The PDK used here is ASAP7 with modified .lib files: the timing, capacitance and power values were changed, while the .lef, .gds and wire RC files are unchanged. All results below are for the modified .lib, and differ from what the original PDK gives.

===== src/rtl/time_display_pager_if.sv =====
// Bus between the time counter side and the display pager: BCD fields and
// operator controls flow in, segment drives and the page indicator flow out.
interface time_display_pager_if;
    logic       adjust;
    logic [3:0] select;
    logic       page_key;
    logic [7:0] millisecond;
    logic [6:0] second;
    logic [6:0] minute;
    logic [5:0] hour;
    logic [5:0] day;
    logic [4:0] month;
    logic [7:0] year_l;
    logic [7:0] year_h;
    logic [6:0] HEX0, HEX1, HEX2, HEX3, HEX4, HEX5, HEX6, HEX7;
    logic       page_led;

    modport master (
        output adjust, select, page_key,
        output millisecond, second, minute, hour, day, month, year_l, year_h,
        input  HEX0, HEX1, HEX2, HEX3, HEX4, HEX5, HEX6, HEX7, page_led
    );

    modport slave (
        input  adjust, select, page_key,
        input  millisecond, second, minute, hour, day, month, year_l, year_h,
        output HEX0, HEX1, HEX2, HEX3, HEX4, HEX5, HEX6, HEX7, page_led
    );
endinterface


===== src/rtl/time_display_pager.sv =====
// Filters the ripple-clocked BCD time/date fields and pages them onto the eight
// seven-segment displays, blinking the digit under adjustment. Optional macro
// TIME_PAGE_AUTO_EN adds a periodic automatic page flip while the clock runs.
module time_display_pager #(
    parameter int DEBOUNCE_CYCLES = 1_000_000,
    parameter int BLINK_HALF      = 12_500_000,
    parameter int AUTO_CYCLES     = 200_000_000
) (
    input logic                 CLOCK_50,
    input logic                 month_low_clrin,
    time_display_pager_if.slave bus
);
    localparam int DEB_W = $clog2(DEBOUNCE_CYCLES + 1);
    localparam int BLK_W = $clog2(BLINK_HALF + 1);
    localparam logic [DEB_W-1:0] DEB_LAST = DEB_W'(DEBOUNCE_CYCLES - 1);
    localparam logic [BLK_W-1:0] BLK_LAST = BLK_W'(BLINK_HALF - 1);

    typedef struct packed {
        logic [7:0] millisecond;
        logic [6:0] second;
        logic [6:0] minute;
        logic [5:0] hour;
        logic [5:0] day;
        logic [4:0] month;
        logic [7:0] year_l;
        logic [7:0] year_h;
    } fields_t;

    fields_t          s1, s2, disp;
    logic             disp_valid;
    logic             key_meta, key_sync, key_acc, key_acc_d;
    logic             key_rise;
    logic [DEB_W-1:0] deb_cnt;
    logic [BLK_W-1:0] blink_cnt;
    logic             blink_on;
    logic [3:0]       select_d;
    logic             page;
    logic [3:0]       digit [8];
    logic [6:0]       hex_r [8];

    function automatic logic [6:0] seg7(input logic [3:0] d);
        case (d)
            4'd0:    return 7'h40;
            4'd1:    return 7'h79;
            4'd2:    return 7'h24;
            4'd3:    return 7'h30;
            4'd4:    return 7'h19;
            4'd5:    return 7'h12;
            4'd6:    return 7'h02;
            4'd7:    return 7'h78;
            4'd8:    return 7'h00;
            4'd9:    return 7'h10;
            default: return 7'h7F;
        endcase
    endfunction

    // Only a snapshot seen identically on two consecutive cycles is trusted,
    // so mid-ripple counter values never reach the display.
    always_ff @(posedge CLOCK_50 or posedge month_low_clrin) begin
        if (month_low_clrin) begin
            s1         <= '0;
            s2         <= '0;
            disp       <= '0;
            disp_valid <= 1'b0;
        end else begin
            s1 <= {bus.millisecond, bus.second, bus.minute, bus.hour,
                   bus.day, bus.month, bus.year_l, bus.year_h};
            s2 <= s1;
            if (s1 == s2) begin
                disp       <= s2;
                disp_valid <= 1'b1;
            end
        end
    end

    always_ff @(posedge CLOCK_50 or posedge month_low_clrin) begin
        if (month_low_clrin) begin
            key_meta  <= 1'b0;
            key_sync  <= 1'b0;
            key_acc   <= 1'b0;
            key_acc_d <= 1'b0;
            deb_cnt   <= '0;
        end else begin
            key_meta  <= bus.page_key;
            key_sync  <= key_meta;
            key_acc_d <= key_acc;
            if (key_sync == key_acc) begin
                deb_cnt <= '0;
            end else if (deb_cnt == DEB_LAST) begin
                key_acc <= key_sync;
                deb_cnt <= '0;
            end else begin
                deb_cnt <= deb_cnt + 1'b1;
            end
        end
    end

    assign key_rise = key_acc & ~key_acc_d;

    // A new select restarts the blink in its visible phase.
    always_ff @(posedge CLOCK_50 or posedge month_low_clrin) begin
        if (month_low_clrin) begin
            blink_cnt <= '0;
            blink_on  <= 1'b1;
            select_d  <= 4'd0;
        end else begin
            select_d <= bus.select;
            if (bus.adjust || (bus.select != select_d)) begin
                blink_cnt <= '0;
                blink_on  <= 1'b1;
            end else if (blink_cnt == BLK_LAST) begin
                blink_cnt <= '0;
                blink_on  <= ~blink_on;
            end else begin
                blink_cnt <= blink_cnt + 1'b1;
            end
        end
    end

`ifdef TIME_PAGE_AUTO_EN
    localparam int AUTO_W = $clog2(AUTO_CYCLES + 1);
    localparam logic [AUTO_W-1:0] AUTO_LAST = AUTO_W'(AUTO_CYCLES - 1);
    logic [AUTO_W-1:0] auto_cnt;
    logic              auto_flip;

    always_ff @(posedge CLOCK_50 or posedge month_low_clrin) begin
        if (month_low_clrin) begin
            auto_cnt <= '0;
        end else if (!bus.adjust || key_rise || (auto_cnt == AUTO_LAST)) begin
            auto_cnt <= '0;
        end else begin
            auto_cnt <= auto_cnt + 1'b1;
        end
    end

    assign auto_flip = (auto_cnt == AUTO_LAST);
`else
    logic auto_flip;
    assign auto_flip = 1'b0;
`endif

    // Adjust mode pins the page holding the selected digit; keys are ignored then.
    always_ff @(posedge CLOCK_50 or posedge month_low_clrin) begin
        if (month_low_clrin) begin
            page <= 1'b0;
        end else if (!bus.adjust) begin
            page <= bus.select[3];
        end else if (key_rise || auto_flip) begin
            page <= ~page;
        end
    end

    always_comb begin
        if (page) begin
            digit[0] = disp.day[3:0];
            digit[1] = {2'b00, disp.day[5:4]};
            digit[2] = disp.month[3:0];
            digit[3] = {3'b000, disp.month[4]};
            digit[4] = disp.year_l[3:0];
            digit[5] = disp.year_l[7:4];
            digit[6] = disp.year_h[3:0];
            digit[7] = disp.year_h[7:4];
        end else begin
            digit[0] = disp.millisecond[3:0];
            digit[1] = disp.millisecond[7:4];
            digit[2] = disp.second[3:0];
            digit[3] = {1'b0, disp.second[6:4]};
            digit[4] = disp.minute[3:0];
            digit[5] = {1'b0, disp.minute[6:4]};
            digit[6] = disp.hour[3:0];
            digit[7] = {2'b00, disp.hour[5:4]};
        end
    end

    always_ff @(posedge CLOCK_50 or posedge month_low_clrin) begin
        if (month_low_clrin) begin
            for (int i = 0; i < 8; i++) hex_r[i] <= 7'h7F;
        end else begin
            for (int i = 0; i < 8; i++) begin
                if (!disp_valid ||
                    (!bus.adjust && !blink_on && (bus.select[2:0] == 3'(i))))
                    hex_r[i] <= 7'h7F;
                else
                    hex_r[i] <= seg7(digit[i]);
            end
        end
    end

    assign bus.HEX0     = hex_r[0];
    assign bus.HEX1     = hex_r[1];
    assign bus.HEX2     = hex_r[2];
    assign bus.HEX3     = hex_r[3];
    assign bus.HEX4     = hex_r[4];
    assign bus.HEX5     = hex_r[5];
    assign bus.HEX6     = hex_r[6];
    assign bus.HEX7     = hex_r[7];
    assign bus.page_led = page;
endmodule


===== src/flat_wrapper.sv =====
// flat-port wrapper written by rule: the top's interface ports become plain ports
module time_display_pager_flat 
#(
    parameter int DEBOUNCE_CYCLES = 1_000_000,
    parameter int BLINK_HALF      = 12_500_000,
    parameter int AUTO_CYCLES     = 200_000_000
)
  (CLOCK_50, month_low_clrin, bus_adjust, bus_select, bus_page_key, bus_millisecond, bus_second, bus_minute, bus_hour, bus_day, bus_month, bus_year_l, bus_year_h, bus_HEX0, bus_HEX1, bus_HEX2, bus_HEX3, bus_HEX4, bus_HEX5, bus_HEX6, bus_HEX7, bus_page_led);
  time_display_pager_if bus_i ();
  input logic CLOCK_50;
  input logic month_low_clrin;
  input wire logic [$bits(bus_i.adjust)-1:0] bus_adjust;
  input wire logic [$bits(bus_i.select)-1:0] bus_select;
  input wire logic [$bits(bus_i.page_key)-1:0] bus_page_key;
  input wire logic [$bits(bus_i.millisecond)-1:0] bus_millisecond;
  input wire logic [$bits(bus_i.second)-1:0] bus_second;
  input wire logic [$bits(bus_i.minute)-1:0] bus_minute;
  input wire logic [$bits(bus_i.hour)-1:0] bus_hour;
  input wire logic [$bits(bus_i.day)-1:0] bus_day;
  input wire logic [$bits(bus_i.month)-1:0] bus_month;
  input wire logic [$bits(bus_i.year_l)-1:0] bus_year_l;
  input wire logic [$bits(bus_i.year_h)-1:0] bus_year_h;
  output wire logic [$bits(bus_i.HEX0)-1:0] bus_HEX0;
  output wire logic [$bits(bus_i.HEX1)-1:0] bus_HEX1;
  output wire logic [$bits(bus_i.HEX2)-1:0] bus_HEX2;
  output wire logic [$bits(bus_i.HEX3)-1:0] bus_HEX3;
  output wire logic [$bits(bus_i.HEX4)-1:0] bus_HEX4;
  output wire logic [$bits(bus_i.HEX5)-1:0] bus_HEX5;
  output wire logic [$bits(bus_i.HEX6)-1:0] bus_HEX6;
  output wire logic [$bits(bus_i.HEX7)-1:0] bus_HEX7;
  output wire logic [$bits(bus_i.page_led)-1:0] bus_page_led;
  assign bus_i.adjust = bus_adjust;
  assign bus_i.select = bus_select;
  assign bus_i.page_key = bus_page_key;
  assign bus_i.millisecond = bus_millisecond;
  assign bus_i.second = bus_second;
  assign bus_i.minute = bus_minute;
  assign bus_i.hour = bus_hour;
  assign bus_i.day = bus_day;
  assign bus_i.month = bus_month;
  assign bus_i.year_l = bus_year_l;
  assign bus_i.year_h = bus_year_h;
  assign bus_HEX0 = bus_i.HEX0;
  assign bus_HEX1 = bus_i.HEX1;
  assign bus_HEX2 = bus_i.HEX2;
  assign bus_HEX3 = bus_i.HEX3;
  assign bus_HEX4 = bus_i.HEX4;
  assign bus_HEX5 = bus_i.HEX5;
  assign bus_HEX6 = bus_i.HEX6;
  assign bus_HEX7 = bus_i.HEX7;
  assign bus_page_led = bus_i.page_led;
  time_display_pager #(.DEBOUNCE_CYCLES(DEBOUNCE_CYCLES), .BLINK_HALF(BLINK_HALF), .AUTO_CYCLES(AUTO_CYCLES)) u_core (.CLOCK_50(CLOCK_50), .month_low_clrin(month_low_clrin), .bus(bus_i));
endmodule

===== config.mk =====
export PLATFORM = asap7
export DESIGN_NAME = time_display_pager_flat
export DESIGN_NICKNAME = d
export VERILOG_FILES = /design/src/rtl/time_display_pager_if.sv /design/src/rtl/time_display_pager.sv /design/src/flat_wrapper.sv
export SDC_FILE = /design/constraint.sdc
export NUM_CORES = 1
export LEC_CHECK = 0
export ABC_AREA = 1
export BUFFER_PORTS_ARGS = -buffer_cell BUFx2_ASAP7_75t_R
export CELL_PAD_IN_SITES_DETAIL_PLACEMENT = 2
export CELL_PAD_IN_SITES_GLOBAL_PLACEMENT = 2
export CORE_MARGIN = 0.5
export CORE_UTILIZATION = 25
export CORNER = TC
export DETAILED_ROUTE_END_ITERATION = 10
export GPL_TIMING_DRIVEN = 1
export MAX_ROUTING_LAYER = M5
export PLACE_DENSITY = 0.54
export SLEW_MARGIN = 20
export SYNTH_ARGS = -nofsm -noshare
export SYNTH_HDL_FRONTEND = slang
export SYNTH_SLANG_ARGS = --single-unit
export TC_NLDM_LIB_FILES = /design/modified/asap7sc7p5t_AO_RVT_TT_nldm_211120.lib /design/modified/asap7sc7p5t_INVBUF_RVT_TT_nldm_220122.lib /design/modified/asap7sc7p5t_OA_RVT_TT_nldm_211120.lib /design/modified/asap7sc7p5t_SIMPLE_RVT_TT_nldm_211120.lib /design/modified/asap7sc7p5t_SEQ_RVT_TT_nldm_220123.lib
export TNS_END_PERCENT = 50

===== constraint.sdc =====
# times in ps, capacitances in fF
create_clock -name CLOCK_50 -period 3300 [get_ports CLOCK_50]
set_clock_uncertainty 20 [all_clocks]
set_input_delay 330 -clock CLOCK_50 [delete_from_list [all_inputs] [get_ports CLOCK_50]]
set_output_delay 330 -clock CLOCK_50 [all_outputs]
set_load 0.5 [all_outputs]

===== asap7_excerpts/config.mk =====
# From asap7/config.mk (excerpt)
# The design's config.mk overrides what is set with ?=.
export DONT_USE_CELLS          = *x1p*_ASAP7* *xp*_ASAP7*
export DONT_USE_CELLS          += SDF* ICG*
export MIN_ROUTING_LAYER       ?= M2
export MIN_CLK_ROUTING_LAYER   ?= M4
export MAX_ROUTING_LAYER       ?= M7

===== asap7_excerpts/tech.lef =====
# From asap7/lef/asap7_tech_1x_201209.lef (excerpt)
LAYER M1
  TYPE ROUTING ;
  DIRECTION VERTICAL ;
  PITCH 0.036 ;
  WIDTH 0.018 ;
END M1
LAYER M2
  TYPE ROUTING ;
  DIRECTION HORIZONTAL ;
  WIDTH 0.018 ;
  PITCH 0.045 0.036 ;
END M2
LAYER M3
  TYPE ROUTING ;
  DIRECTION VERTICAL ;
  PITCH 0.036 ;
  WIDTH 0.018 ;
END M3
LAYER M4
  TYPE ROUTING ;
  DIRECTION HORIZONTAL ;
  PITCH 0.048 ;
  WIDTH 0.024 ;
END M4
LAYER M5
  TYPE ROUTING ;
  DIRECTION VERTICAL ;
  PITCH 0.048 ;
  WIDTH 0.024 ;
END M5
LAYER M6
  TYPE ROUTING ;
  DIRECTION HORIZONTAL ;
  PITCH 0.064 ;
  WIDTH 0.032 ;
END M6
LAYER M7
  TYPE ROUTING ;
  DIRECTION VERTICAL ;
  PITCH 0.064 ;
  WIDTH 0.032 ;
  TYPE ROUTING ;
  DIRECTION VERTICAL ;
END M7
# From asap7/lef/asap7sc7p5t_28_R_1x_220121a.lef (excerpt)
SITE asap7sc7p5t
  CLASS CORE ;
  SIZE 0.054 BY 0.270 ;
END asap7sc7p5t

===== asap7_excerpts/setRC.tcl =====
# From asap7/setRC.tcl (excerpt)
# kohm/um and fF/um, for estimates until the routed wires are extracted.
set_layer_rc -layer M2 -resistance 4.62311E-02 -capacitance 1.84542E-01
set_layer_rc -layer M3 -resistance 3.63251E-02 -capacitance 1.53955E-01
set_layer_rc -layer M4 -resistance 2.03083E-02 -capacitance 1.89434E-01
set_layer_rc -layer M5 -resistance 1.93005E-02 -capacitance 1.71593E-01
set_layer_rc -layer M6 -resistance 1.18619E-02 -capacitance 1.76146E-01
set_layer_rc -layer M7 -resistance 1.25311E-02 -capacitance 1.47030E-01
set_wire_rc -signal -resistance 3.23151E-02 -capacitance 1.73323E-01
set_wire_rc -clock -resistance 5.13971E-02 -capacitance 1.44549E-01

===== asap7_excerpts/modified/cells.lib =====
/* Modified .lib (not the original ASAP7 values) */
/* An excerpt, not the whole library; the values are the modified ones that the flow read. Cells:
   for some kinds of gate, the type with the most instances after synthesis of the first run. Some
   cells of the worst setup path after layout of the first run are included. Some of that path's
   arcs have their delay table, with only the index points near the path's slews and loads. The
   other tables are samples, cut to their first index points. All files have the units and
   conditions of the first. Everything else is left out. */
/* /design/modified/asap7sc7p5t_AO_RVT_TT_nldm_211120.lib (modified) */
library (asap7sc7p5t_AO_RVT_TT_nldm_211120) {
  delay_model : table_lookup;
  capacitive_load_unit (1,ff);
  leakage_power_unit : "1pW";
  time_unit : "1ps";
  voltage_unit : "1V";
  nom_voltage : 0.7;
  lu_table_template (delay_template_7x7_x1) {
    variable_1 : input_net_transition;
    variable_2 : total_output_net_capacitance;
  }
  power_lut_template (power_template_7x7_x1) {
    variable_1 : input_transition_time;
    variable_2 : total_output_net_capacitance;
  }
  cell (AOI21x1_ASAP7_75t_R) {
    area : 0.11664;
    leakage_power () {
      value : 59.6707;
    }
    pin (Y) {
      direction : output;
      function : "(!A1 * !B) + (!A2 * !B)";
      max_capacitance : 23.04;
      timing () {
        related_pin : "A1";
        timing_sense : negative_unate;
        timing_type : combinational;
        cell_rise (delay_template_7x7_x1) {
          index_1 ("5, 10");
          index_2 ("0.36, 0.72");
          values ( \
            "9.53983, 11.3239", \
            "10.996, 12.7631" \
          );
        }
      }
      internal_power () {
        related_pin : "B";
        when : "(!A1 * !A2)";
        rise_power (power_template_7x7_x1) {
          index_1 ("5, 10, 20");
          index_2 ("0.36, 0.72, 1.44");
          values ( \
            "0.431217, 0.437927, 0.446114", \
            "0.42145, 0.429796, 0.437345", \
            "0.421005, 0.420901, 0.423521" \
          );
        }
      }
    }
    pin (A1) {
      direction : input;
      capacitance : 1.11252;
      rise_capacitance : 1.09883;
      fall_capacitance : 1.11252;
    }
    pin (A2) {
      direction : input;
      capacitance : 0.963289;
      rise_capacitance : 0.963289;
      fall_capacitance : 0.962465;
    }
    pin (B) {
      direction : input;
      capacitance : 1.13437;
      rise_capacitance : 1.13437;
      fall_capacitance : 1.1324;
    }
  }
}
/* /design/modified/asap7sc7p5t_INVBUF_RVT_TT_nldm_220122.lib (modified) */
library (asap7sc7p5t_INVBUF_RVT_TT_nldm_211120) {
  lu_table_template (delay_template_7x7_x1) {
    variable_1 : input_net_transition;
    variable_2 : total_output_net_capacitance;
  }
  power_lut_template (power_template_7x7_x1) {
    variable_1 : input_transition_time;
    variable_2 : total_output_net_capacitance;
  }
  cell (BUFx12f_ASAP7_75t_R) {
    area : 0.26244;
    leakage_power () {
      value : 654.836;
    }
    pin (Y) {
      direction : output;
      function : "A";
      max_capacitance : 368.64;
    }
    pin (A) {
      direction : input;
      capacitance : 2.31945;
      rise_capacitance : 2.31945;
      fall_capacitance : 2.318;
    }
  }
  cell (BUFx2_ASAP7_75t_R) {
    area : 0.0729;
    pin (Y) {
      direction : output;
      function : "A";
      max_capacitance : 92.16;
      timing () {
        related_pin : "A";
        timing_sense : positive_unate;
        timing_type : combinational;
        cell_fall (delay_template_7x7_x1) {
          index_1 ("80, 160");
          index_2 ("1.44, 2.88");
          values ( \
            "39.9336, 43.3956", \
            "52.4717, 56.3089" \
          );
        }
      }
    }
    pin (A) {
      direction : input;
      capacitance : 0.528936;
      rise_capacitance : 0.528936;
      fall_capacitance : 0.528888;
    }
  }
  cell (BUFx3_ASAP7_75t_R) {
    area : 0.08748;
    pin (Y) {
      direction : output;
      function : "A";
      max_capacitance : 92.16;
      timing () {
        related_pin : "A";
        timing_sense : positive_unate;
        timing_type : combinational;
        cell_rise (delay_template_7x7_x1) {
          index_1 ("10, 20, 40");
          index_2 ("11.52, 23.04, 46.08, 92.16");
          values ( \
            "32.2387, 47.9075, 79.0573, 141.231", \
            "35.4564, 51.1309, 82.2841, 144.451", \
            "41.0326, 56.6903, 87.6947, 149.893" \
          );
        }
      }
    }
    pin (A) {
      direction : input;
      capacitance : 0.623294;
      rise_capacitance : 0.623294;
      fall_capacitance : 0.62327;
    }
  }
  cell (INVx1_ASAP7_75t_R) {
    area : 0.04374;
    leakage_power () {
      value : 19.9519;
    }
    pin (Y) {
      direction : output;
      function : "!A";
      max_capacitance : 46.08;
      internal_power () {
        related_pin : "A";
        rise_power (power_template_7x7_x1) {
          index_1 ("5, 10, 20");
          index_2 ("0.72, 1.44, 2.88");
          values ( \
            "0.130086, 0.13349, 0.135789", \
            "0.124374, 0.127585, 0.128568", \
            "0.122371, 0.1244, 0.128435" \
          );
        }
      }
    }
    pin (A) {
      direction : input;
      capacitance : 0.626127;
      rise_capacitance : 0.626127;
      fall_capacitance : 0.625843;
    }
  }
  cell (INVx5_ASAP7_75t_R) {
    area : 0.10206;
    pin (Y) {
      direction : output;
      function : "!A";
      max_capacitance : 184.32;
      timing () {
        related_pin : "A";
        timing_sense : negative_unate;
        timing_type : combinational;
        cell_fall (delay_template_7x7_x1) {
          index_1 ("80, 160");
          index_2 ("23.04, 46.08, 92.16");
          values ( \
            "46.1541, 66.3703, 99.8562", \
            "62.1042, 90.1083, 131.165" \
          );
        }
      }
    }
    pin (A) {
      direction : input;
      capacitance : 2.93656;
      rise_capacitance : 2.93602;
      fall_capacitance : 2.93656;
    }
  }
}
/* /design/modified/asap7sc7p5t_OA_RVT_TT_nldm_211120.lib (modified) */
library (asap7sc7p5t_OA_RVT_TT_nldm_211120) {
  lu_table_template (delay_template_7x7_x1) {
    variable_1 : input_net_transition;
    variable_2 : total_output_net_capacitance;
  }
  cell (OA21x2_ASAP7_75t_R) {
    area : 0.10206;
    leakage_power () {
      value : 67.5724;
    }
    pin (Y) {
      direction : output;
      function : "(A1 * B) + (A2 * B)";
      max_capacitance : 92.16;
      timing () {
        related_pin : "A1";
        timing_sense : positive_unate;
        timing_type : combinational;
        cell_rise (delay_template_7x7_x1) {
          index_1 ("5, 10, 20");
          index_2 ("1.44, 2.88, 5.76");
          values ( \
            "33.2351, 39.0461, 49.1318", \
            "35.6315, 41.4385, 51.5118", \
            "40.8474, 46.5662, 56.6572" \
          );
        }
      }
    }
    pin (A1) {
      direction : input;
      capacitance : 0.721089;
      rise_capacitance : 0.711288;
      fall_capacitance : 0.721089;
    }
    pin (A2) {
      direction : input;
      capacitance : 0.760358;
      rise_capacitance : 0.759101;
      fall_capacitance : 0.760358;
    }
    pin (B) {
      direction : input;
      capacitance : 0.74445;
      rise_capacitance : 0.74445;
      fall_capacitance : 0.734644;
    }
  }
}
/* /design/modified/asap7sc7p5t_SIMPLE_RVT_TT_nldm_211120.lib (modified) */
library (asap7sc7p5t_SIMPLE_RVT_TT_nldm_211120) {
  lu_table_template (delay_template_7x7_x1) {
    variable_1 : input_net_transition;
    variable_2 : total_output_net_capacitance;
  }
  cell (AND2x2_ASAP7_75t_R) {
    area : 0.08748;
    leakage_power () {
      value : 68.9016;
    }
    pin (Y) {
      direction : output;
      function : "(A * B)";
      max_capacitance : 92.16;
      timing () {
        related_pin : "A";
        timing_sense : positive_unate;
        timing_type : combinational;
        cell_rise (delay_template_7x7_x1) {
          index_1 ("5, 10");
          index_2 ("1.44, 2.88, 5.76");
          values ( \
            "18.8367, 22.3102, 28.3451", \
            "20.0109, 23.4739, 29.532" \
          );
        }
      }
    }
    pin (A) {
      direction : input;
      capacitance : 0.517159;
      rise_capacitance : 0.517159;
      fall_capacitance : 0.50301;
    }
    pin (B) {
      direction : input;
      capacitance : 0.563165;
      rise_capacitance : 0.562847;
      fall_capacitance : 0.563165;
    }
  }
  cell (NAND2x1_ASAP7_75t_R) {
    area : 0.08748;
    leakage_power () {
      value : 39.2313;
    }
    pin (Y) {
      direction : output;
      function : "(!A) + (!B)";
      max_capacitance : 46.08;
      timing () {
        related_pin : "A";
        timing_sense : negative_unate;
        timing_type : combinational;
        cell_rise (delay_template_7x7_x1) {
          index_1 ("5, 10, 20");
          index_2 ("0.72, 1.44");
          values ( \
            "11.2073, 14.4086", \
            "13.0599, 16.3663", \
            "17.0108, 20.2549" \
          );
        }
      }
    }
    pin (A) {
      direction : input;
      capacitance : 1.16842;
      rise_capacitance : 1.16842;
      fall_capacitance : 1.12569;
    }
    pin (B) {
      direction : input;
      capacitance : 1.16859;
      rise_capacitance : 1.16683;
      fall_capacitance : 1.16859;
    }
  }
  cell (NOR2x1_ASAP7_75t_R) {
    area : 0.08748;
    leakage_power () {
      value : 45.9552;
    }
    pin (Y) {
      direction : output;
      function : "(!A * !B)";
      max_capacitance : 46.08;
      timing () {
        related_pin : "A";
        timing_sense : negative_unate;
        timing_type : combinational;
        cell_rise (delay_template_7x7_x1) {
          index_1 ("5, 10, 20");
          index_2 ("0.72, 1.44, 2.88");
          values ( \
            "9.4011, 12.243, 17.8417", \
            "10.9242, 13.7885, 19.4163", \
            "13.3423, 16.5296, 22.1876" \
          );
        }
      }
    }
    pin (A) {
      direction : input;
      capacitance : 0.971319;
      rise_capacitance : 0.934831;
      fall_capacitance : 0.971319;
    }
    pin (B) {
      direction : input;
      capacitance : 0.986665;
      rise_capacitance : 0.986665;
      fall_capacitance : 0.984269;
    }
  }
  cell (OR3x1_ASAP7_75t_R) {
    area : 0.08748;
    leakage_power () {
      value : 47.4175;
    }
    pin (Y) {
      direction : output;
      function : "(A) + (B) + (C)";
      max_capacitance : 46.08;
      timing () {
        related_pin : "A";
        timing_sense : positive_unate;
        timing_type : combinational;
        cell_rise (delay_template_7x7_x1) {
          index_1 ("5, 10, 20");
          index_2 ("0.72, 1.44");
          values ( \
            "21.4206, 26.3476", \
            "24.1184, 29.0362", \
            "28.7472, 33.6769" \
          );
        }
      }
    }
    pin (A) {
      direction : input;
      capacitance : 0.869518;
      rise_capacitance : 0.869518;
      fall_capacitance : 0.866436;
    }
    pin (B) {
      direction : input;
      capacitance : 0.813001;
      rise_capacitance : 0.796362;
      fall_capacitance : 0.813001;
    }
    pin (C) {
      direction : input;
      capacitance : 0.813422;
      rise_capacitance : 0.79523;
      fall_capacitance : 0.813422;
    }
  }
  cell (TIEHIx1_ASAP7_75t_R) {
    area : 0.04374;
    leakage_power () {
      value : 0.68393;
    }
    pin (H) {
      direction : output;
      function : "1";
    }
  }
  cell (XOR2x2_ASAP7_75t_R) {
    area : 0.16038;
    leakage_power () {
      value : 196.222;
    }
    pin (Y) {
      direction : output;
      function : "(A * !B) + (!A * B)";
      max_capacitance : 92.16;
      timing () {
        related_pin : "A";
        timing_sense : positive_unate;
        timing_type : combinational;
        when : "!B";
        cell_rise (delay_template_7x7_x1) {
          index_1 ("5, 10, 20");
          index_2 ("1.44, 2.88, 5.76");
          values ( \
            "21.0536, 24.6241, 30.7435", \
            "22.1561, 25.7242, 31.8435", \
            "24.2004, 27.7519, 33.8499" \
          );
        }
      }
    }
    pin (A) {
      direction : input;
      capacitance : 0.976087;
      rise_capacitance : 0.889496;
      fall_capacitance : 0.976087;
    }
    pin (B) {
      direction : input;
      capacitance : 1.03035;
      rise_capacitance : 1.03035;
      fall_capacitance : 1.0222;
    }
  }
}
/* /design/modified/asap7sc7p5t_SEQ_RVT_TT_nldm_220123.lib (modified) */
library (asap7sc7p5t_SEQ_RVT_TT_nldm_220123) {
  lu_table_template (delay_template_7x7) {
    variable_1 : input_net_transition;
    variable_2 : total_output_net_capacitance;
  }
  power_lut_template (passive_power_template_7x1) {
    variable_1 : input_transition_time;
  }
  cell (DFFASRHQNx1_ASAP7_75t_R) {
    area : 0.37908;
    leakage_power () {
      value : 147.163;
    }
    pin (QN) {
      direction : output;
      function : "IQN";
      max_capacitance : 46.08;
      timing () {
        related_pin : "CLK";
        timing_sense : non_unate;
        timing_type : rising_edge;
        cell_rise (delay_template_7x7) {
          index_1 ("10, 20");
          index_2 ("0.72, 1.44, 2.88");
          values ( \
            "48.7698, 53.54, 61.392", \
            "51.8568, 56.6428, 64.4864" \
          );
        }
      }
    }
    pin (CLK) {
      direction : input;
      capacitance : 0.541592;
      rise_capacitance : 0.541592;
      fall_capacitance : 0.539482;
      internal_power () {
        when : "(!D * !RESETN * !SETN * !QN)";
        rise_power (passive_power_template_7x1) {
          index_1 ("5, 10, 20");
          values ( \
            "0.432563, 0.427855, 0.419949" \
          );
        }
      }
    }
    pin (D) {
      direction : input;
      capacitance : 0.657164;
      rise_capacitance : 0.657164;
      fall_capacitance : 0.653743;
    }
    pin (RESETN) {
      direction : input;
      capacitance : 0.865554;
      rise_capacitance : 0.865554;
      fall_capacitance : 0.862669;
    }
    pin (SETN) {
      direction : input;
      capacitance : 1.26296;
      rise_capacitance : 1.26037;
      fall_capacitance : 1.26296;
    }
    ff (IQN,IQNN) {
      clear : "!SETN";
      clocked_on : "CLK";
      next_state : "!D";
      preset : "!RESETN";
    }
  }
}

Results with the modified .lib:
# After elaboration in Yosys (flattened, before gate mapping)
# Memory sizes are Yosys's and may differ from the RTL's.
# Index checks and enable logic that the tools add are counted.
# Widths: inputs -> output; s select.
classes:
  addsub: 2
  n_mux: 17
  n_reduce_logical: 24
  n_eq_ne: 13
  bitwise: 5
op_table:
  columns: ["op", "count"]
  rows:
  - ["$mux 7", 8]
  - ["$eq 55x55->1", 1]
  - ["$mux 24", 2]
  - ["$mux 20", 2]
  - ["$mux 32", 1]
  - ["$add 24x1->24 const B", 1]
  - ["$eq 24x24->1 const B", 1]
  - ["$add 20x1->20 const B", 1]
  - ["$eq 20x20->1 const B", 1]
  - ["$eq 3x3->1 const B", 4]
  - ["$logic_and 1x1->1", 9]
  - ["$logic_or 1x1->1", 9]
  - ["$eq 3x2->1 const B", 2]
  - ["$mux 1", 4]
  - ["$ne 4x4->1", 1]
  - ["$not 1->1", 4]
  - ["$eq 3x1->1 const B", 1]
  - ["$logic_not 1->1", 3]
  - ["$logic_not 3->1", 1]
  - ["$ne 2x1->1 const B", 1]
  - ["$reduce_and 2->1", 1]
  - ["$reduce_bool 2->1", 1]
  - ["$and 1x1->1", 1]
  - ["$eq 1x1->1", 1]
word_totals:
  in_bits: 63
  memories: 8
  ff_bits: 276
  out_inout_bits: 57
  romBits: 896
  elab_cells: 111
memory_table:
  columns: ["memory", "words", "word_bits", "read_ports", "rd_ports_with_merged_regs", "write_ports", "line", "text"]
  rows:
  - ["(no name shown)", 16, 7, 1, 0, 0, "time_display_pager.sv:42", "case (d)"]
  - ["(no name shown)", 16, 7, 1, 0, 0, "time_display_pager.sv:42", null]
  - ["(no name shown)", 16, 7, 1, 0, 0, "time_display_pager.sv:42", null]
  - ["(no name shown)", 16, 7, 1, 0, 0, "time_display_pager.sv:42", null]
  - ["(no name shown)", 16, 7, 1, 0, 0, "time_display_pager.sv:42", null]
  - ["(no name shown)", 16, 7, 1, 0, 0, "time_display_pager.sv:42", null]
  - ["2 more memories", null, null, null, null, null, null, null]

# Longest topological paths before layout
# Gate-level depths: netlist of the first run.
logic_depth:
  depth_word: 5
  ltp_mapped: 11

# Least setup slack after synthesis of the first run
# OpenSTA, ideal clock, no wires.
synth_timing:
  kind: "input -> register"
  from: "in bus_select[3]"
  to: "reg u_core.blink_cnt[18]"
  path_buffers: 1
  path_slack_ps: 2749.8
  path_stages: 6
  setup_time_ps: 22.6
  arrival_ps: 507.6
  path_cell_list: "XOR2x2 AND3x1 NAND2x2 AO31x2 BUFx6f NOR3x1"
synth_via:
  elab_chain_len: 3
synth_rtl:
  columns: ["element", "line", "text"]
  rows:
  - ["start, declared", "flat_wrapper.sv:13", "input wire logic [$bits(bus_i.select)-1:0] bus_select;"]
  - ["$ne 4x4->1", "time_display_pager.sv:108", "if (bus.adjust || (bus.select != select_d)) begin"]
  - ["$logic_or 1x1->1", "time_display_pager.sv:108", null]
  - ["$mux 24", "time_display_pager.sv:108", null]
  - ["end signal, assigned", "time_display_pager.sv:115", "blink_cnt <= blink_cnt + 1'b1;"]
  - ["end, declared", "time_display_pager.sv:34", "logic [BLK_W-1:0] blink_cnt;"]
# No other way between the ends.
# A chain may end at the register's enable or synchronous reset.

# Final worst setup path of the first run
layout_timing:
  from: "reg u_core.page (netlist: u_core.bus.page_led)"
  to: "out bus_page_led"
layout_lines:
  columns: ["element", "line", "text"]
  rows:
  - ["start, declared", "time_display_pager.sv:37", "logic page;"]
  - ["start signal, assigned", "time_display_pager.sv:147", "page <= bus.select[3];"]
  - ["start signal, assigned", "time_display_pager.sv:149", "page <= ~page;"]
  - ["end, declared", "flat_wrapper.sv:31", "output wire logic [$bits(bus_i.page_led)-1:0] bus_page_led;"]
# No word-level cell between the ends.

# Use of the excerpt's cells after synthesis of the first run
synth_cells_by_type:
  columns: ["cell_type", "count", "area_um2"]
  rows:
  - ["INVx1", 334, 14.609]
  - ["DFFASRHQNx1", 276, 104.626]
  - ["NOR2x1", 133, 11.635]
  - ["AOI21x1", 109, 12.714]
  - ["NAND2x1", 80, 6.998]
  - ["XOR2x2", 65, 10.425]
  - ["AND2x2", 53, 4.636]
  - ["OA21x2", 20, 2.041]
  - ["BUFx12f", 13, 3.412]
  - ["BUFx2", 7, 0.510]
  - ["BUFx3", 6, 0.525]
  - ["OR3x1", 2, 0.175]
  - ["INVx5", 1, 0.102]
  - ["TIEHIx1", 1, 0.044]
  - ["types not in the excerpt (20)", 288, 42.821]
  - ["all cells", 1388, 215.274]

# Slew, load and delay along the final worst setup path of the first run
# With extracted wires. A load is pins plus wire; the timer also models wire resistance, so a delay can differ from the table's value at that load.
layout_launch:
  kind: "register -> output"
  launch_clock_arrival_ps: 93.0
layout_path_arcs:
  columns: ["cell_type", "arc", "edge_in_out", "wire_delay_in_ps", "input_transition_ps", "fanout", "load_cap_fF", "arc_delay_ps", "out_arrival_ps"]
  rows:
  - ["DFFASRHQNx1", "CLK -> QN", "rise -> rise", 0.0, 17.5, 1, 0.68, 50.8, 143.8]
  - ["BUFx3", "A -> Y", "rise -> rise", 0.1, 16.8, 34, 31.00, 56.1, 200.0]
  - ["INVx5", "A -> Y", "rise -> fall", 7.0, 107.8, 26, 31.52, 57.4, 264.4]
  - ["BUFx2", "A -> Y", "fall -> fall", 9.0, 83.9, 1, 0.85, 39.1, 312.5]
layout_path_end:
  arrival_ps: 312.6
  required_ps: 2950.0
  path_slack_ps: 2637.4

Results with the modified .lib:
==> flow_summary.ini, run 1 <==
[route]
vias_per_cell = 5.66
antenna_left = 0
wl_um = 4180
drc = 0
firstDrtPassIters = 3
wl_m2_um = 1930
wl_m3_um = 1990
wl_per_cell_um = 2.03
dr.first_iter.drc_count = 217
num_vias = 11672
dr_wl_m4_um = 140

[pwr]
design_power_total_mw = 0.267
peakVddDrop_uv = 459
leakage_nw = 93.2
power_density_nw_per_um2 = 1070

[cts]
cts_made_buffers = 20
post_cts_resize_count = 0
cts_root_buf = BUFx8
cts_buffer_depth = 3
clk_pin_slew_ps = 18
cts_tree = done
htree_levels = 1
worstSkewPairLatency_ps = 96
postCtsSetupRepairBufs = 0
cts_hold_buf = 0
cts_sinks = 276

[sta]
fmax_mhz = 1510
drv_slew = 0
hold_viol_final = 0
timing.final.crit_period_ps = 663
fin_crit_sh_pct = 20.1
worst_slack_ps = 2637
slew_headroom_pct = 28.8
finalSetupTns_ps = 0
tightest_slew_ps = 228
grt_setup_unrepaired = false
setup_violations = 0
holdWs_ps = 21.8

[critical_path]
cp.required_ps = 2950
path_cells = BUFx3 -> INVx5 -> BUFx2
path_max_fanout = 34
end_kind = output port
slowest_stage = INVx5
cp.arrival_ps = 313
slowest_delay_ps = 57
startpoint_type = flip-flop
critical_path_class = flip-flop to output port

[yosys]
mappedNetlistArea_sq_um = 215
ys_seq_elements = 276
ys_warn_count = 1
avgSynthCellArea_sq_um = 0.155
ys_types = 34
ys_seq_area_share_pct = 48.6
synthCells = 1388

[placement]
io_buffers = 119
dpl-instance-area_sq_um = 239
dp.cells = 2026
hpwl_um = 3160
gp_congestion = 0.563
dp_slack_ps = 2635

[floorplan]
row_count = 108
core_area_sq_um = 853
pin_count = 120
die_x_um = 30.3
die_y_um = 30.3
die_area_sq_um = 921
start_util_pct = 25.2

[final_layout]
diodes = 0
final_cell_mix = INVx1, DFFASRHQNx1, TIEHIx1
final_common_cell = INVx1
final_nets = 1842
drive_above_1_share_pct = 23.4
stdcell_count = 2063
fin_util_pct = 29.1
synthToLayoutAreaGrowth_pct = 15.5
fill_cells = 4402
fin_area_sq_um = 249

[global_route]
grt_pass1_vias = 11788
grtUsageTotal_pct = 7.25
grt_pass1_wl_um = 6570
grt_overflow = 0
grt_max_degree = 96

[status]
status = complete, no violations

[min_path]
worst_hold_path_type = flip-flop to flip-flop

[flow_run]
maxCapViolCount = 0
layout make-up:
type | instances | area [sq um] | share of cell area, %
Clock buffer | 26 | 7.28 | 2.93
Clock inverter | 9 | 1.15 | 0.463
Inverter | 342 | 15.2 | 6.10
Multi-Input combinational cell | 734 | 89.9 | 36.1
Sequential cell | 276 | 105 | 42.1
Tap cell | 271 | 7.90 | 3.18
Tie cell | 276 | 12.1 | 4.85
Timing Repair Buffer | 129 | 10.6 | 4.26
registers in the layout, summed over array words and instances (netlist names), 20 cells and up:
name and count:
u_core.blink_cnt 24, u_core.s2 55, u_core.deb_cnt 20, u_core.s1 55
u_core.disp 55
report_power, final:
| part | switching (mW) | internal (mW) | total [mW] |
|---|---|---|---|
| Sequential | 0.00231 | 0.117 | 0.120 |
| Combinational | 0.0152 | 0.0111 | 0.0263 |
| Clock | 0.0431 | 0.0781 | 0.121 |
worst paths after layout:
path,from,endpoint,slack (ps),cells after the start
setup / recovery,u_core.bus.page_led,bus_page_led,2637,3
hold / removal,u_core.key_meta,u_core.key_sync,22,1
setup reg to reg,u_core.s1[4],u_core.disp[38],2819,8
hold reg to reg,u_core.key_meta,u_core.key_sync,22,1
max in group asynchronous,month_low_clrin,u_core.bus.HEX6[5],2719,4
min in group asynchronous,month_low_clrin,u_core.deb_cnt[12],241,2
cell families after synthesis:
group,count (synthesis),share of synthesized area [%]
xor gates and xnor gates,99,7.57
AOI/OAI and AO/OA,180,9.29
and+or+nand+nor,455,24.9
other,1,0.0203
buffers and inverters,377,9.62
DFF,276,48.6
per-layer routing:
layer	up-vias	part of all wire (%)	track usage, %
M7	-	0	-
M6	0	0	-
M5	0	2.8	1.08
M4	87	3.4	1.03
M3	256	48	10.9
M2	6774	46	14.2
M1	4555	-	-
Yosys cell counts, drive strengths merged:
cell type | count | share of area [%]
NAND3 | 2 | 0.21
NOR3 | 63 | 7.1
AO21 | 38 | 1.5
OA21 | 20 | 0.95
AO22 | 1 | 0.061
AOI211 | 3 | 0.24
OAI21 | 7 | 0.38
AND2 | 54 | 2.2
AND3 | 48 | 2.0
BUF | 35 | 2.6
INV | 342 | 7.0
XOR2 | 65 | 4.8
AO31 | 1 | 0.11
AOI21 | 109 | 5.9
OR3 | 2 | 0.081
XNOR2 | 34 | 2.7
NAND2 | 83 | 3.5
TIEHI | 1 | 0.020
DFFASRHQN | 276 | 49
NOR2 | 189 | 9.2
AOI221 | 1 | 0.095
AND4 | 14 | 0.66
critical path: cells and delay by family (launching register included):
family	cells	cell delay, ps
flip-flops	1	51
buffers and inverters	3	153
Note: power is estimated with default switching activity, not from simulation.
==> inputs of run 2 (changes only) <==
Clock period 3300 ps to 640 ps, I/O delays scaled along.
Results with the modified .lib:
==> flow_summary.ini, run 2 (synthesis results as in run 1) <==
[cts]
worstSkewPairLatency_ps = 93
cts_hold_buf = 236
htree_levels = 1
cts_buffer_depth = 3
cts_made_buffers = 20
cts_root_buf = BUFx8
cts_sinks = 276
cts_tree = done
post_cts_resize_count = 0
clk_pin_slew_ps = 16
postCtsSetupRepairBufs = 0

[sta]
setup_violations = 0
finalSetupTns_ps = 0
fin_crit_sh_pct = 68.0
hold_viol_final = 0
grt_setup_unrepaired = false
drv_slew = 0
slew_headroom_pct = 24.9
fmax_mhz = 2300
timing.final.crit_period_ps = 435
tightest_slew_ps = 240

[critical_path]
slowest_delay_ps = 91
end_kind = flip-flop
critical_path_class = flip-flop to flip-flop
cp.arrival_ps = 486
slowest_stage = AND3x1
path_max_fanout = 43
cp_top_family = simple AND/OR/NAND/NOR gates
path_cells = XOR2x2 -> NOR2x1 -> NAND2x1 -> NOR2x2 -> AND3x1 -> BUFx10 -> AOI21x1 -> NOR2x2
startpoint_type = flip-flop
cpMostUsedCell = NOR2x2
path_buf_inv = 1
cp.required_ps = 691

[global_route]
grt_max_degree = 78
grt_pass1_wl_um = 7170
grt_overflow = 0
grtUsageTotal_pct = 7.89
grt_pass1_vias = 13009

[final_layout]
stdcell_count = 2302
fill_cells = 4598
final_nets = 2082
drive_above_1_share_pct = 32.4
fin_util_pct = 31.2
final_common_cell = BUFx2
final_cell_mix = BUFx2, INVx1, DFFASRHQNx1, TIEHIx1, NOR2x1
diodes = 0
largest_registers = u_core.disp (55), u_core.s1 (55), u_core.s2 (55)
fin_area_sq_um = 266
synthToLayoutAreaGrowth_pct = 23.6

[route]
wl_per_cell_um = 1.96
drc = 0
vias_per_cell = 5.43
num_vias = 12498
dr.first_iter.drc_count = 161
firstDrtPassIters = 3
antenna_left = 0
wl_um = 4500

[floorplan]
pin_count = 120
start_util_pct = 25.2
die_y_um = 30.3
row_count = 108
core_area_sq_um = 853
die_area_sq_um = 921
die_x_um = 30.3

[placement]
io_buffers = 119
hpwl_um = 3230
dpl-instance-area_sq_um = 240
gp_congestion = 0.562
dp.cells = 2030

[status]
status = complete, no violations

[pwr]
peakVddDrop_uv = 2660
power_density_nw_per_um2 = 5340
design_power_total_mw = 1.42
leakage_nw = 106

[min_path]
worst_hold_path_type = input port to flip-flop

[flow_run]
maxCapViolCount = 0
[run 2: cell types whose count changed in the layout (fill, tap and decap cells not counted), sizes merged]
cell,previous run,this run
INV,350,348
BUF,155,396
[run 2: power by group]
part | leakage [nW] | switching [mW] | total (mW) | internal [mW]
clock network | 9.75 | 0.214 | 0.630 | 0.416
logic | 71.6 | 0.0851 | 0.174 | 0.0885
registers | 24.1 | 0.0118 | 0.618 | 0.606
total | 106 | 0.311 | 1.42 | 1.11
[run 2: layout make-up]
type / count / area (sq um) / share of cell area, %
tap: 271 / 7.90 / 2.97
clock inverter: 7 / 0.831 / 0.312
tie: 276 / 12.1 / 4.54
clock buffer: 27 / 7.58 / 2.85
multi-input combinational: 734 / 89.9 / 33.8
sequential: 276 / 105 / 39.3
inverter: 342 / 15.3 / 5.74
timing repair buffer: 369 / 27.8 / 10.5
[run 2: worst min-delay path, delay by kind of cell]
kind	cells	cell delay (ps)
buf+inv	4	69
[run 2: stage by stage]
stage | worst slack (ps) | hold slack [ps]
after detailed placement | 216 | 25.7
after global routing | 193 | 2.03
after global placement | 221 | 25.8
after floorplan | 70.1 | 24.6
final | 205 | 7.20
after CTS | 212 | 1.45
[run 2: layer usage]
metal  global-route usage [%]  vias up  wire, um
M4                      0.998       92       142
M2                       15.1     7143      2060
M1                          -     5033         -
M5                       1.07        0        95
M3                       12.3      230      2200
M7                          -        -         0
M6                          -        0         0
[run 2: worst paths after layout]
path,end,cells past startpoint,from,slack (ps)
worst max-delay path,u_core.disp[33],8,u_core.s2[22],205
worst min-delay path,u_core.s1[35],4,bus_minute[2],7
worst max register to register,u_core.disp[33],8,u_core.s2[22],205
worst min register to register,u_core.key_sync,1,u_core.key_meta,25
max in group asynchronous,u_core.s2[52],7,month_low_clrin,352
min in group asynchronous,u_core.bus.HEX4[1],5,month_low_clrin,22
